==> src/rtl/xnor_pkg.sv <==
// Shared definitions for the xnor32 arbitration slice: data width, slot
// encoding and the round-robin search helper.
package xnor_pkg;

    localparam int unsigned XNOR_WIDTH = 32;
    localparam int unsigned RR_MAX     = 8;

    typedef enum logic {
        SlotEmpty = 1'b0,
        SlotFull  = 1'b1
    } slot_state_e;

    typedef struct packed {
        logic       found;
        logic [2:0] idx;
    } rr_pick_t;

    // First set bit of valid at or after ptr, wrapping modulo num.
    function automatic rr_pick_t rr_pick(input logic [RR_MAX-1:0] valid,
                                         input logic [2:0]        ptr,
                                         input int unsigned       num);
        rr_pick_t    res;
        int unsigned cand;
        res = '0;
        for (int unsigned i = 0; i < RR_MAX; i++) begin
            cand = (32'(ptr) + i) % num;
            if (i < num && !res.found && valid[cand[2:0]]) begin
                res.found = 1'b1;
                res.idx   = cand[2:0];
            end
        end
        return res;
    endfunction

endpackage

==> src/rtl/rr_arbiter.sv <==
// Parameterised round-robin picker with its own pointer register; the pointer
// advances past the winner only on a cycle that actually grants.
module rr_arbiter
    import xnor_pkg::*;
#(
    parameter int unsigned NUM_REQ = 4,
    parameter int unsigned ID_W    = 2
) (
    input  logic               clk,
    input  logic               rst_aL,
    input  logic [NUM_REQ-1:0] req_valid,
    input  logic               enable,
    output logic [NUM_REQ-1:0] grant,
    output logic               grant_valid,
    output logic [ID_W-1:0]    grant_id
);

    logic [ID_W-1:0] ptr_q, ptr_d;
    rr_pick_t        pick;

    always_comb begin
        pick        = rr_pick(RR_MAX'(req_valid), 3'(ptr_q), NUM_REQ);
        grant_valid = enable && pick.found;
        grant_id    = ID_W'(pick.idx);
        grant       = '0;
        ptr_d       = ptr_q;
        if (grant_valid) begin
            grant[grant_id] = 1'b1;
            ptr_d = (grant_id == ID_W'(NUM_REQ - 1)) ? '0 : grant_id + ID_W'(1);
        end
    end

    always_ff @(posedge clk or negedge rst_aL) begin
        if (!rst_aL) begin
            ptr_q <= '0;
        end else begin
            ptr_q <= ptr_d;
        end
    end

endmodule

==> src/rtl/xnor32.sv <==
// 32-bit XNOR reduction tree; output is 1 when the popcount is even.
module xnor32 (
    input  logic [31:0] a,
    output logic        y
);

    assign y = ~^a;

endmodule

==> src/rtl/xnor_reduce_arb.sv <==
// Shares one xnor32 tree among NUM_REQ valid/ready requesters through a
// single-entry result slot with backpressure and flush.
module xnor_reduce_arb
    import xnor_pkg::*;
#(
    parameter int unsigned NUM_REQ = 4,
    parameter int unsigned ID_W    = 2,
    parameter int unsigned WIDTH   = 32
) (
    input  logic                     clk,
    input  logic                     rst_aL,
    input  logic [NUM_REQ-1:0]       req_valid,
    input  logic [NUM_REQ*WIDTH-1:0] req_data,
    output logic [NUM_REQ-1:0]       req_ready,
    output logic                     resp_valid,
    output logic [ID_W-1:0]          resp_id,
    output logic                     resp_xnor,
    input  logic                     resp_ready,
    input  logic                     flush
);

    if (WIDTH != XNOR_WIDTH) begin : g_width_chk
        $error("xnor_reduce_arb: WIDTH must be 32 to match xnor32");
    end
    if (NUM_REQ < 2 || NUM_REQ > RR_MAX) begin : g_num_chk
        $error("xnor_reduce_arb: NUM_REQ must be 2..8");
    end
    if (ID_W != $clog2(NUM_REQ)) begin : g_id_chk
        $error("xnor_reduce_arb: ID_W must equal clog2(NUM_REQ)");
    end

    slot_state_e     state_q, state_d;
    logic [WIDTH-1:0] data_q, data_d;
    logic [ID_W-1:0] id_q, id_d;
    logic            can_accept;
    logic            grant_valid;
    logic [ID_W-1:0] grant_id;
    logic            xnor_out;

    // A full slot can take a new word only when it drains in the same cycle.
    assign can_accept = !flush && (state_q == SlotEmpty || resp_ready);

    rr_arbiter #(
        .NUM_REQ (NUM_REQ),
        .ID_W    (ID_W)
    ) u_arb (
        .clk         (clk),
        .rst_aL      (rst_aL),
        .req_valid   (req_valid),
        .enable      (can_accept),
        .grant       (req_ready),
        .grant_valid (grant_valid),
        .grant_id    (grant_id)
    );

    always_comb begin
        state_d = state_q;
        data_d  = data_q;
        id_d    = id_q;
        if (flush) begin
            state_d = SlotEmpty;
        end else if (grant_valid) begin
            state_d = SlotFull;
            data_d  = req_data[32'(grant_id) * WIDTH +: WIDTH];
            id_d    = grant_id;
        end else if (state_q == SlotFull && resp_ready) begin
            state_d = SlotEmpty;
        end
    end

    always_ff @(posedge clk or negedge rst_aL) begin
        if (!rst_aL) begin
            state_q <= SlotEmpty;
            data_q  <= '0;
            id_q    <= '0;
        end else begin
            state_q <= state_d;
            data_q  <= data_d;
            id_q    <= id_d;
        end
    end

    xnor32 u_xnor32 (
        .a (data_q),
        .y (xnor_out)
    );

    assign resp_valid = (state_q == SlotFull);
    assign resp_id    = id_q;
    // Gated so an empty slot (including reset, where data is zero) reads as 0.
    assign resp_xnor  = resp_valid & xnor_out;

    a_grant_onehot: assert property (@(posedge clk) disable iff (!rst_aL)
        $onehot0(req_ready));

    a_hold_stable: assert property (@(posedge clk) disable iff (!rst_aL)
        (resp_valid && !resp_ready && !flush) |=>
            (resp_valid && $stable(data_q) && $stable(id_q)));

    a_flush_empties: assert property (@(posedge clk) disable iff (!rst_aL)
        flush |=> !resp_valid);

endmodule

==> config.mk <==
export PLATFORM = ihp-sg13g2
export DESIGN_NAME = xnor_reduce_arb
export DESIGN_NICKNAME = d
export VERILOG_FILES = /design/src/rtl/xnor_pkg.sv /design/src/rtl/rr_arbiter.sv /design/src/rtl/xnor32.sv /design/src/rtl/xnor_reduce_arb.sv
export SDC_FILE = /design/constraint.sdc
export NUM_CORES = 1
export LEC_CHECK = 0
export ABC_AREA = 0
export BUFFER_PORTS_ARGS = -buffer_cell sg13g2_buf_2
export CAP_MARGIN = 20
export CORE_UTILIZATION = 25
export CTS_BUF_LIST = sg13g2_buf_16
export DETAILED_ROUTE_END_ITERATION = 16
export GPL_ROUTABILITY_DRIVEN = 0
export PLACE_DENSITY_LB_ADDON = 0.05
export SLEW_MARGIN = 5
export SYNTH_ARGS = -nofsm -noshare
export SYNTH_HDL_FRONTEND = slang
export SYNTH_SLANG_ARGS = --single-unit
==> constraint.sdc <==
create_clock -name clk -period 3.1 [get_ports clk]
set_input_delay 0.62 -clock clk [delete_from_list [all_inputs] [get_ports clk]]
set_output_delay 0.62 -clock clk [all_outputs]
set_load 0.1 [all_outputs]
==> results.tsv, run 1 <==
stage	metric	value	unit
run_status	outcome	finished, final reports clean	
route	wirelength	14400	um
route	vias	2717	
global_route	grt_pass1_vias	3038	
clock_tree	clock_latency	0.16	ns
sta	final.setup.tns	0	ns
critical_path	crit_chain	buf_2, a21oi_1, o21ai_1, a21o_1, buf_1, nor2_1, buf_16	
sta	setup_ws	0.806	ns
synthesis	ys.flop_type	dfrbpq_1	
power_and_ir_drop	power	2.37	mW
critical_path	crit_arrival	1.67	ns
global_route	busiest_layer	Metal2	
clock_tree	cts_tree	built	
cells_and_area	nFillCells	1343	
global_route	metal3_usage	0.101	
route	vias_per_cell	5.51	
synthesis	netlist.area_leader.share	0.357	
synthesis	yosys_warnings	1	
synthesis	yosys-top-cells-count	nor2_1, a21oi_1, dfrbpq_1	
global_route	grt_antenna_before_repair	0	
global_route	grt_start_max_net_pins	9	
route	drtAntennaViolNets	0	
cells_and_area	utilization	0.339	
synthesis	synthDistinctLibCells	27	
cells_and_area	final_cell_area	0.00674	mm^2
synthesis	avgSynthCellArea	15.5	um^2
sta	fin_crit_sh	0.740	
route	wl_metal3	6470	um
die	die_w	178	um
cells_and_area	finalNonFillerCells	493	
die	fp-row-count	37	
clock_tree	holdBufCountCts	0	
sta	rsz0062_at_grt	no	
cells_and_area	nets	628	
power_and_ir_drop	ir_worst_vdd	8.94	mV
sta	hold_ws	0.283	ns
sta	setup_viol	0	
global_route	gr-usage-metal2	0.150	
synthesis	yosysMostFrequentCell	nor2_1	
clock_tree	numCtsBuffers	9	
route	drtPass1Iterations	4	
place	io_buffers	143	
die	coreArea	0.0199	mm^2
route	dr_wl_metal4	57	um
global_route	grt_overflow_total	0	
sta	fin_crit	2.29	ns
power_and_ir_drop	p_leak	860	nW
route	drc_errors	0	
die	io_pins	144	
power_and_ir_drop	powerDensity	352	mW/mm^2
sta	slew_viol_final	0	
cells_and_area	multi_input_comb_area	0.00272	mm^2
clock_tree	htree_levels	3	
sta	worst_slew_pin_slew	0.546	ns
sta	final.setup_skew	0.00116	ns
clock_tree	post_cts_resized	0	
critical_path	crit_slowest_cell	a21o_1	
place	place_ws	0.638	ns
flow_run	maxCapViolations	0	
clock_tree	root_buffer	buf_16	
sta	hold_violations	0	
place	dp.cells	481	
critical_path	start_kind	input port	
route	first_iter_violations	95	
route	metal2Wirelength	7880	um
route	wl_per_cell	29.2	um
synthesis	syn_nets	464	
critical_path	crit_fanout	8	
cells_and_area	area_growth	32.8	%
die	dieArea	0.0315	mm^2
min_path	hold_class	flop to flop	
die	die_y	178	um
clock_tree	clk_path_buf_depth	2	
synthesis	synth_area_leaders	dfrbpq_1, a221oi_1, mux2_1	
synthesis	syn_inst	328	
sta	drv_fanout	0	
clock_tree	postCtsSetupBuffers	0	
place	dp_hpwl	12000	um
clock_tree	cts.sink_count	37	
synthesis	synth_largest_area_cell	dfrbpq_1	
sta	relSlewSlack	0.782	
global_route	grt_pass1_wl	21200	um
cells_and_area	layout-drive-gt1-share	0.333	
cells_and_area	antenna-diode-count	0	
die	start_util	0.255	
critical_path	max_stage_delay	0.25	ns
synthesis	ys_seq_area_frac	0.357	
critical_path	endpoint_kind	output port	
sta	fmax	0.436	GHz
synthesis	netlist_area	0.00508	mm^2
clock_tree	clkTransAtPathRegs	0.02	ns
cells_and_area	seqCellArea	0.00181	mm^2
critical_path	crit_required	2.48	ns
place	place_area	0.00632	mm^2
synthesis	ys_ff_latch	37	
global_route	track_usage	0.0614	
critical_path	worstSetupPathType	input port to output port	
die	well_tap_count	0	
global_route	use_metal4	0	
[registers in the layout, summed over array words and instances (netlist names)]
register	count
resp_id	2
resp_valid	1
data_q	32
u_arb.ptr_q	2
[worst max-delay path, delay by kind of cell]
family	cells	cell delay, ns
compound gates	3	0.48
simple gates	1	0.14
buf+inv	3	0.44
[final timing paths]
path / start / to / slack (ns) / cells past startpoint
worst max-delay path: req_valid[0] / req_ready[3] / 0.81 / 7
worst min-delay path: resp_id[1] / resp_id[1] / 0.28 / 2
worst max register to register: u_arb.ptr_q[1] / data_q[14] / 0.98 / 10
worst min register to register: resp_id[1] / resp_id[1] / 0.28 / 2
max in group asynchronous: rst_aL / data_q[7] / 1.68 / 4
min in group asynchronous: rst_aL / data_q[27] / 0.73 / 1
[layout make-up]
class / instances / share of cell area
Clock inverter: 3 / 0.00242
Clock buffer: 9 / 0.0606
Multi-Input combinational cell: 237 / 0.403
Sequential cell: 37 / 0.269
Timing Repair Buffer: 177 / 0.240
Inverter: 30 / 0.0242
[cell families after synthesis]
| kind of cell | after synthesis | share of synthesized area |
|---|---|---|
| AOI/OAI and AO/OA | 84 | 0.189 |
| xor gates and xnor gates | 31 | 0.0886 |
| muxes | 33 | 0.120 |
| DFF | 37 | 0.357 |
| and+or+nand+nor | 89 | 0.138 |
| buffers and inverters | 54 | 0.107 |
[routing by layer]
layer   vias up  part of all wire
Metal5        -                 0
Metal4        0            0.0040
Metal3       15              0.45
Metal2     1211              0.55
Metal1     1491                 -
[cells in the final DEF, fill, tap and decap left out]
cell type	count
buf_1	32
xor2_1	4
nor2_2	1
buf_2	143
nor2_1	62
buf_16	11
or2_1	2
nor3_1	4
a21oi_2	1
mux2_2	7
and2_1	2
a21o_1	1
nand2b_1	3
xnor2_1	27
nor2b_1	10
or3_1	1
a221oi_1	34
mux2_1	26
a22oi_1	2
dfrbpq_1	37
inv_1	33
nand2_1	3
nor2b_2	1
o21ai_1	7
a21oi_1	39
[power breakdown]
| part | switching [mW] | internal [mW] | total (mW) |
|---|---|---|---|
| clock network | 0.167 | 0.424 | 0.592 |
| logic | 0.561 | 0.401 | 0.962 |
| registers | 0.0444 | 0.776 | 0.820 |
No activity file was read; power rests on OpenSTA's default activity.
==> run 2: changes to the inputs <==
==> constraint.sdc (replaced) <==
create_clock -name clk -period 2.15 [get_ports clk]
set_input_delay 0.43 -clock clk [delete_from_list [all_inputs] [get_ports clk]]
set_output_delay 0.43 -clock clk [all_outputs]
set_load 0.1 [all_outputs]
==> run 2 against run 1 <==
  * Die area did not move
  * Flip-flop and latch count did not move
  * Non-clock buffer count rose by 8
  * Combinational power rose by 47%
  * Register-to-register slack got worse by 0.54 ns
  * Largest cell class unchanged
  * Largest power group unchanged
==> results.tsv, run 2 (synthesized netlist as in run 1, its figures left out) <==
stage	metric	value	unit	change
clock_tree	postCtsSetupBuffers	0		unchanged
sta	hold_violations	0		unchanged
power_and_ir_drop	ir_worst_vdd	7.07	mV	-21%
clock_tree	clkTransAtPathRegs	0.02	ns	about the same
die	dieArea	0.0315	mm^2	unchanged
power_and_ir_drop	internal_power	2.33	mW	+45%
min_path	hold_class	flop to flop		
global_route	grt_pass1_vias	3101		+2.1%
power_and_ir_drop	switching_share	0.325		about the same
cells_and_area	final_common_cell	buf_2		
clock_tree	holdBufCountCts	0		unchanged
global_route	grt_overflow_total	0		unchanged
route	drc_errors	0		unchanged
clock_tree	numCtsBuffers	9		unchanged
die	fp-row-count	37		unchanged
die	die_w	178	um	unchanged
route	first_iter_violations	67		-29%
global_route	grt_start_max_net_pins	9		unchanged
flow_run	maxCapViolations	0		unchanged
sta	rsz0062_at_grt	no		
power_and_ir_drop	p_leak	848	nW	-1.4%
route	wl_per_cell	27.9	um	-4.6%
clock_tree	cts.sink_count	37		unchanged
sta	setup_viol	0		unchanged
power_and_ir_drop	powerDensity	504	mW/mm^2	+43%
sta	worst_slew_pin_slew	0.307	ns	-0.239 ns
cells_and_area	top_register	data_q		
clock_tree	htree_levels	3		unchanged
power_and_ir_drop	p_clk_frac	0.247		-0.002
sta	hold_ws	0.286	ns	+0.00265 ns
cells_and_area	antenna-diode-count	0		unchanged
global_route	grt_antenna_before_repair	0		unchanged
clock_tree	clock_latency	0.16	ns	about the same
min_path	min_path_cells	2		unchanged
critical_path	endpoint_kind	output port		
power_and_ir_drop	power	3.45	mW	+45%
global_route	grt_pass1_wl	20900	um	-1.2%
power_and_ir_drop	comb_power_share	0.409		+0.004
route	vias	2687		-1.1%
route	metal2Wirelength	7490	um	-5.0%
route	drtPass1Iterations	4		unchanged
sta	relSlewSlack	0.878		+0.0955
clock_tree	post_cts_resized	0		unchanged
critical_path	worstRegToRegCells	9		-1
die	coreArea	0.0199	mm^2	unchanged
critical_path	crit_fanout	8		unchanged
critical_path	start_kind	input port		
clock_tree	clk_path_buf_depth	2		unchanged
route	dr_wl_metal4	56	um	-1.8%
die	die_y	178	um	unchanged
critical_path	crit_arrival	1.41	ns	-0.26 ns
sta	drv_fanout	0		unchanged
sta	final.setup.tns	0	ns	unchanged
global_route	track_usage	0.0601		-0.00129
critical_path	crit_required	1.72	ns	-0.76 ns
sta	setup_ws	0.314	ns	-0.492 ns
route	wl_metal3	6430	um	-0.63%
route	wirelength	14000	um	-3.0%
run_status	outcome	finished, final reports clean		
sta	fin_crit_sh	0.854		
route	drtAntennaViolNets	0		unchanged
min_path	holdPathEnd	resp_id[1]		
die	well_tap_count	0		unchanged
critical_path	rrSetupSlack	0.44	ns	-0.54 ns
cells_and_area	layout-drive-gt1-share	0.333		+0.000676
cells_and_area	nets	636		+1.3%
die	start_util	0.255		unchanged
cells_and_area	largest_register_ffs	32		unchanged
clock_tree	root_buffer	buf_16		
critical_path	worstSetupPathType	input port to output port		
sta	slew_viol_final	0		unchanged
min_path	worstHoldStart	resp_id[1]		
route	vias_per_cell	5.36		-2.7%
sta	fmax	0.545	GHz	
place	dp_hpwl	11600	um	-3.1%
route	top_layer	Metal4		
die	io_pins	144		unchanged
place	place_ws	0.270	ns	-0.368 ns
critical_path	r2r_end	data_q[3]		
cells_and_area	area_growth	34.8	%	
sta	final.setup_skew	0.00195	ns	+0.000794 ns
sta	fin_crit	1.84	ns	
power_and_ir_drop	sequentialPowerShare	0.344		-0.002
cells_and_area	nFillCells	1360		+1.3%
critical_path	regToRegStartpoint	u_arb.ptr_q[1]		
power_and_ir_drop	switchingPower	1.12	mW	+45%
clock_tree	cts_tree	built		
place	io_buffers	143		unchanged
cells_and_area	mostFrequentLayoutCells	buf_2, nor2_1, a21oi_1, buf_1, dfrbpq_1		
run 2: through the flow:
stage,utilization,std cells,cell area (um^2)
after CTS,0.344,501,6840
after global placement,0.323,489,6420
after global routing,0.344,501,6840
after floorplan,-,328,5090
final,0.344,501,6840
after detailed placement,0.323,489,6420
run 2: how the worst max path moves through the flow:
| stage | cells past startpoint | start | end | slack, ns |
|---|---|---|---|---|
| 6_report | 7 | req_valid[0] | req_ready[3] | 0.31 |
| 5_1_grt | 7 | req_valid[0] | req_ready[3] | 0.17 |
| 4_1_cts | 7 | req_valid[0] | req_ready[3] | 0.29 |
| 3_5_place_dp | 9 | req_valid[2] | data_q[20] | 0.27 |
| 3_3_place_gp | 7 | req_valid[0] | req_ready[3] | 0.25 |
| 2_1_floorplan | 7 | req_valid[2] | req_ready[3] | 0.12 |
run 2: power groups by stage:
stage | sequential, mW | combinational, mW | clock [mW]
detailed placement | 1.19 | 1.44 | 0
global placement | 1.20 | 1.45 | 0
global route | 1.20 | 1.55 | 0.890
floorplan | 1.21 | 1.03 | 0
CTS | 1.19 | 1.45 | 0.866
finish | 1.19 | 1.41 | 0.852
run 2: metal layers:
layer / track usage / up-vias
Metal1: - / 1515
Metal4: 0 / 0
Metal3: 0.103 / 10
Metal2: 0.141 / 1162
Metal5: 0 / -
run 2: cell type report:
class                   instances  area (um^2)  share of cell area
clock inverters                 3         16.3             0.00239
clock buffers                   9          408              0.0597
flip-flops and latches         37         1810               0.265
inverters                      30          163              0.0239
multi-input cells             237         2730               0.400
repair buffers                185         1710               0.250
run 2: worst max-delay path, cell delays in order:
cell and delay (ns):
buf_2 0.09, or2_1 0.12, nor3_1 0.07, nor3_1 0.24, nand2_1 0.13, nor2_1 0.17, buf_16 0.14
==> run 3: changes to the inputs <==
==> constraint.sdc (replaced) <==
create_clock -name clk -period 1.6 [get_ports clk]
set_input_delay 0.4 -clock clk [delete_from_list [all_inputs] [get_ports clk]]
set_output_delay 0.4 -clock clk [all_outputs]
set_load 0.1 [all_outputs]
==> run 3 against run 2 <==
  * Power rose by 51%
  * Global-route usage rose by 0.19 points
  * Largest power group unchanged
  * Critical endpoint is now resp_xnor
  * First-iteration DRC count is 13% lower
  * Final area is 13% higher
  * Sequential power grew 34%
  * Register-to-register slack worse by 0.34 ns
  * The flow now finishes with violations (negative setup slack)
  * Wire length rose by 4.7%
  * Setup slack worse by 0.33 ns
  * Cell count grew 8.6%
  * Largest cell class unchanged
==> results.tsv, run 3 (synthesized netlist as in run 1, its figures left out) <==
stage	metric	value	unit	change
route	first_iter_violations	58		-13%
sta	worst_slew_pin_slew	0.268	ns	-0.0389 ns
cells_and_area	final_cell_area	0.00775	mm^2	+13%
global_route	grt_start_max_net_pins	9		unchanged
place	place_area	0.00691	mm^2	+7.6%
die	coreArea	0.0199	mm^2	unchanged
flow_run	maxCapViolations	0		unchanged
route	drc_errors	0		unchanged
clock_tree	numCtsBuffers	9		unchanged
sta	final.setup_skew	0.00196	ns	+0.00000933 ns
route	drtPass1Iterations	4		unchanged
sta	drv_fanout	0		unchanged
sta	fmax	0.619	GHz	
sta	fin_crit_sh	1.01		
place	dp_hpwl	12100	um	+4.4%
place	dp.cells	513		+4.9%
place	io_buffers	143		unchanged
sta	setup_viol	2		+2
sta	relSlewSlack	0.893		+0.0155
route	wirelength	14600	um	+4.7%
critical_path	rrSetupSlack	0.10	ns	-0.34 ns
critical_path	crit_required	1.20	ns	-0.52 ns
sta	setup_ws	-0.0168	ns	-0.331 ns
critical_path	endpoint_kind	output port		
die	die_w	178	um	unchanged
power_and_ir_drop	p_leak	815	nW	-3.9%
sta	slew_viol_final	0		unchanged
sta	final.setup.tns	-0.0295	ns	-0.0295 ns
die	start_util	0.255		unchanged
cells_and_area	antenna-diode-count	0		unchanged
run_status	failed_checks	negative setup slack		
cells_and_area	nets	679		+6.8%
cells_and_area	mostFrequentLayoutCells	buf_2, nor2_1, buf_1, a21oi_1, a221oi_1		
global_route	track_usage	0.0620		+0.00189
clock_tree	clock_latency	0.16	ns	about the same
route	vias_per_cell	5.23		-2.6%
cells_and_area	layout-drive-gt1-share	0.397		+0.0637
power_and_ir_drop	ir_worst_vdd	15.3	mV	+120%
clock_tree	cts_tree	built		
cells_and_area	area_growth	52.8	%	
min_path	hold_class	flop to flop		
clock_tree	htree_levels	3		unchanged
route	vias	2843		+5.8%
cells_and_area	utilization	0.390		+0.0458
sta	hold_ws	0.282	ns	-0.00367 ns
sta	rsz0062_at_grt	yes		
critical_path	crit_fanout	2		-6
cells_and_area	final_common_cell	buf_2		
critical_path	crit_arrival	1.22	ns	-0.19 ns
power_and_ir_drop	power	5.20	mW	+51%
die	io_pins	144		unchanged
global_route	grt_antenna_before_repair	0		unchanged
global_route	grt_pass1_wl	21500	um	+2.6%
place	place_ws	-0.135	ns	-0.405 ns
critical_path	worstSetupPathType	flop to output port		
clock_tree	holdBufCountCts	0		unchanged
route	drtAntennaViolNets	0		unchanged
clock_tree	root_buffer	buf_16		
die	die_y	178	um	unchanged
cells_and_area	top_register	data_q		
cells_and_area	largest_register_ffs	32		unchanged
sta	fin_crit	1.62	ns	
die	well_tap_count	0		unchanged
clock_tree	clkTransAtPathRegs	0.02	ns	about the same
route	wl_per_cell	26.9	um	-3.5%
cells_and_area	finalNonFillerCells	544		+8.6%
die	fp-row-count	37		unchanged
cells_and_area	nFillCells	1298		-4.6%
clock_tree	cts.sink_count	37		unchanged
global_route	grt_overflow_total	0		unchanged
critical_path	start_kind	flop		
global_route	grt_pass1_vias	3158		+1.8%
run_status	outcome	finished with violations		
die	dieArea	0.0315	mm^2	unchanged
clock_tree	clk_path_buf_depth	2		unchanged
sta	hold_violations	0		unchanged
power_and_ir_drop	powerDensity	670	mW/mm^2	+33%
[run 3: changes by cell type in the layout (fill, tap and decap cells not counted), moves of 7 or more]
cell,before,now
buf_4,0,7
buf_8,2,12
buf_1,39,51
buf_16,11,19
[run 3: cell type report]
cell class,count,area [um^2],share of cell area
multi-input combinational,237,2780,0.358
timing repair buffer,228,2550,0.329
sequential,37,1820,0.235
clock buffer,9,408,0.0526
inverter,30,176,0.0227
clock inverter,3,16.3,0.00211
[run 3: what timing repair did]
| item | 4_1_cts | 5_1_grt |
|---|---|---|
| pin swaps | 16 | 27 |
| endpoints found under the setup margin | 5 | 28 |
| gates resized for setup | 11 | 24 |
| setup buffers | 9 | 10 |
[run 3: routing by layer]
metal / track usage / vias up / wire length, um
Metal4: 0 / 0 / 56
Metal1: - / 1599 / -
Metal5: 0 / - / 0
Metal3: 0.101 / 12 / 6430
Metal2: 0.152 / 1232 / 8150
[run 3: worst max-delay path: stages (launching register included)]
cell and delay [ns]:
dfrbpq_1 0.19, xor2_1 0.12, xnor2_1 0.15, xnor2_1 0.13, xnor2_1 0.12, xnor2_1 0.11
and2_2 0.14, buf_16 0.09
[run 3: final timing paths]
kind / start / to / cells past startpoint
worst max-delay path: data_q[17] / resp_xnor / 7
worst min-delay path: resp_id[1] / resp_id[1] / 2
worst max register to register: u_arb.ptr_q[1] / data_q[23] / 11
worst min register to register: resp_id[1] / resp_id[1] / 2
max in group asynchronous: rst_aL / data_q[8] / 3
min in group asynchronous: rst_aL / data_q[20] / 1
[run 3: power breakdown]
| part | total, mW | internal, mW | switching (mW) |
|---|---|---|---|
| registers | 1.60 | 1.51 | 0.0897 |
| logic | 2.45 | 1.30 | 1.15 |
| clock network | 1.14 | 0.821 | 0.323 |
| total | 5.20 | 3.64 | 1.56 |
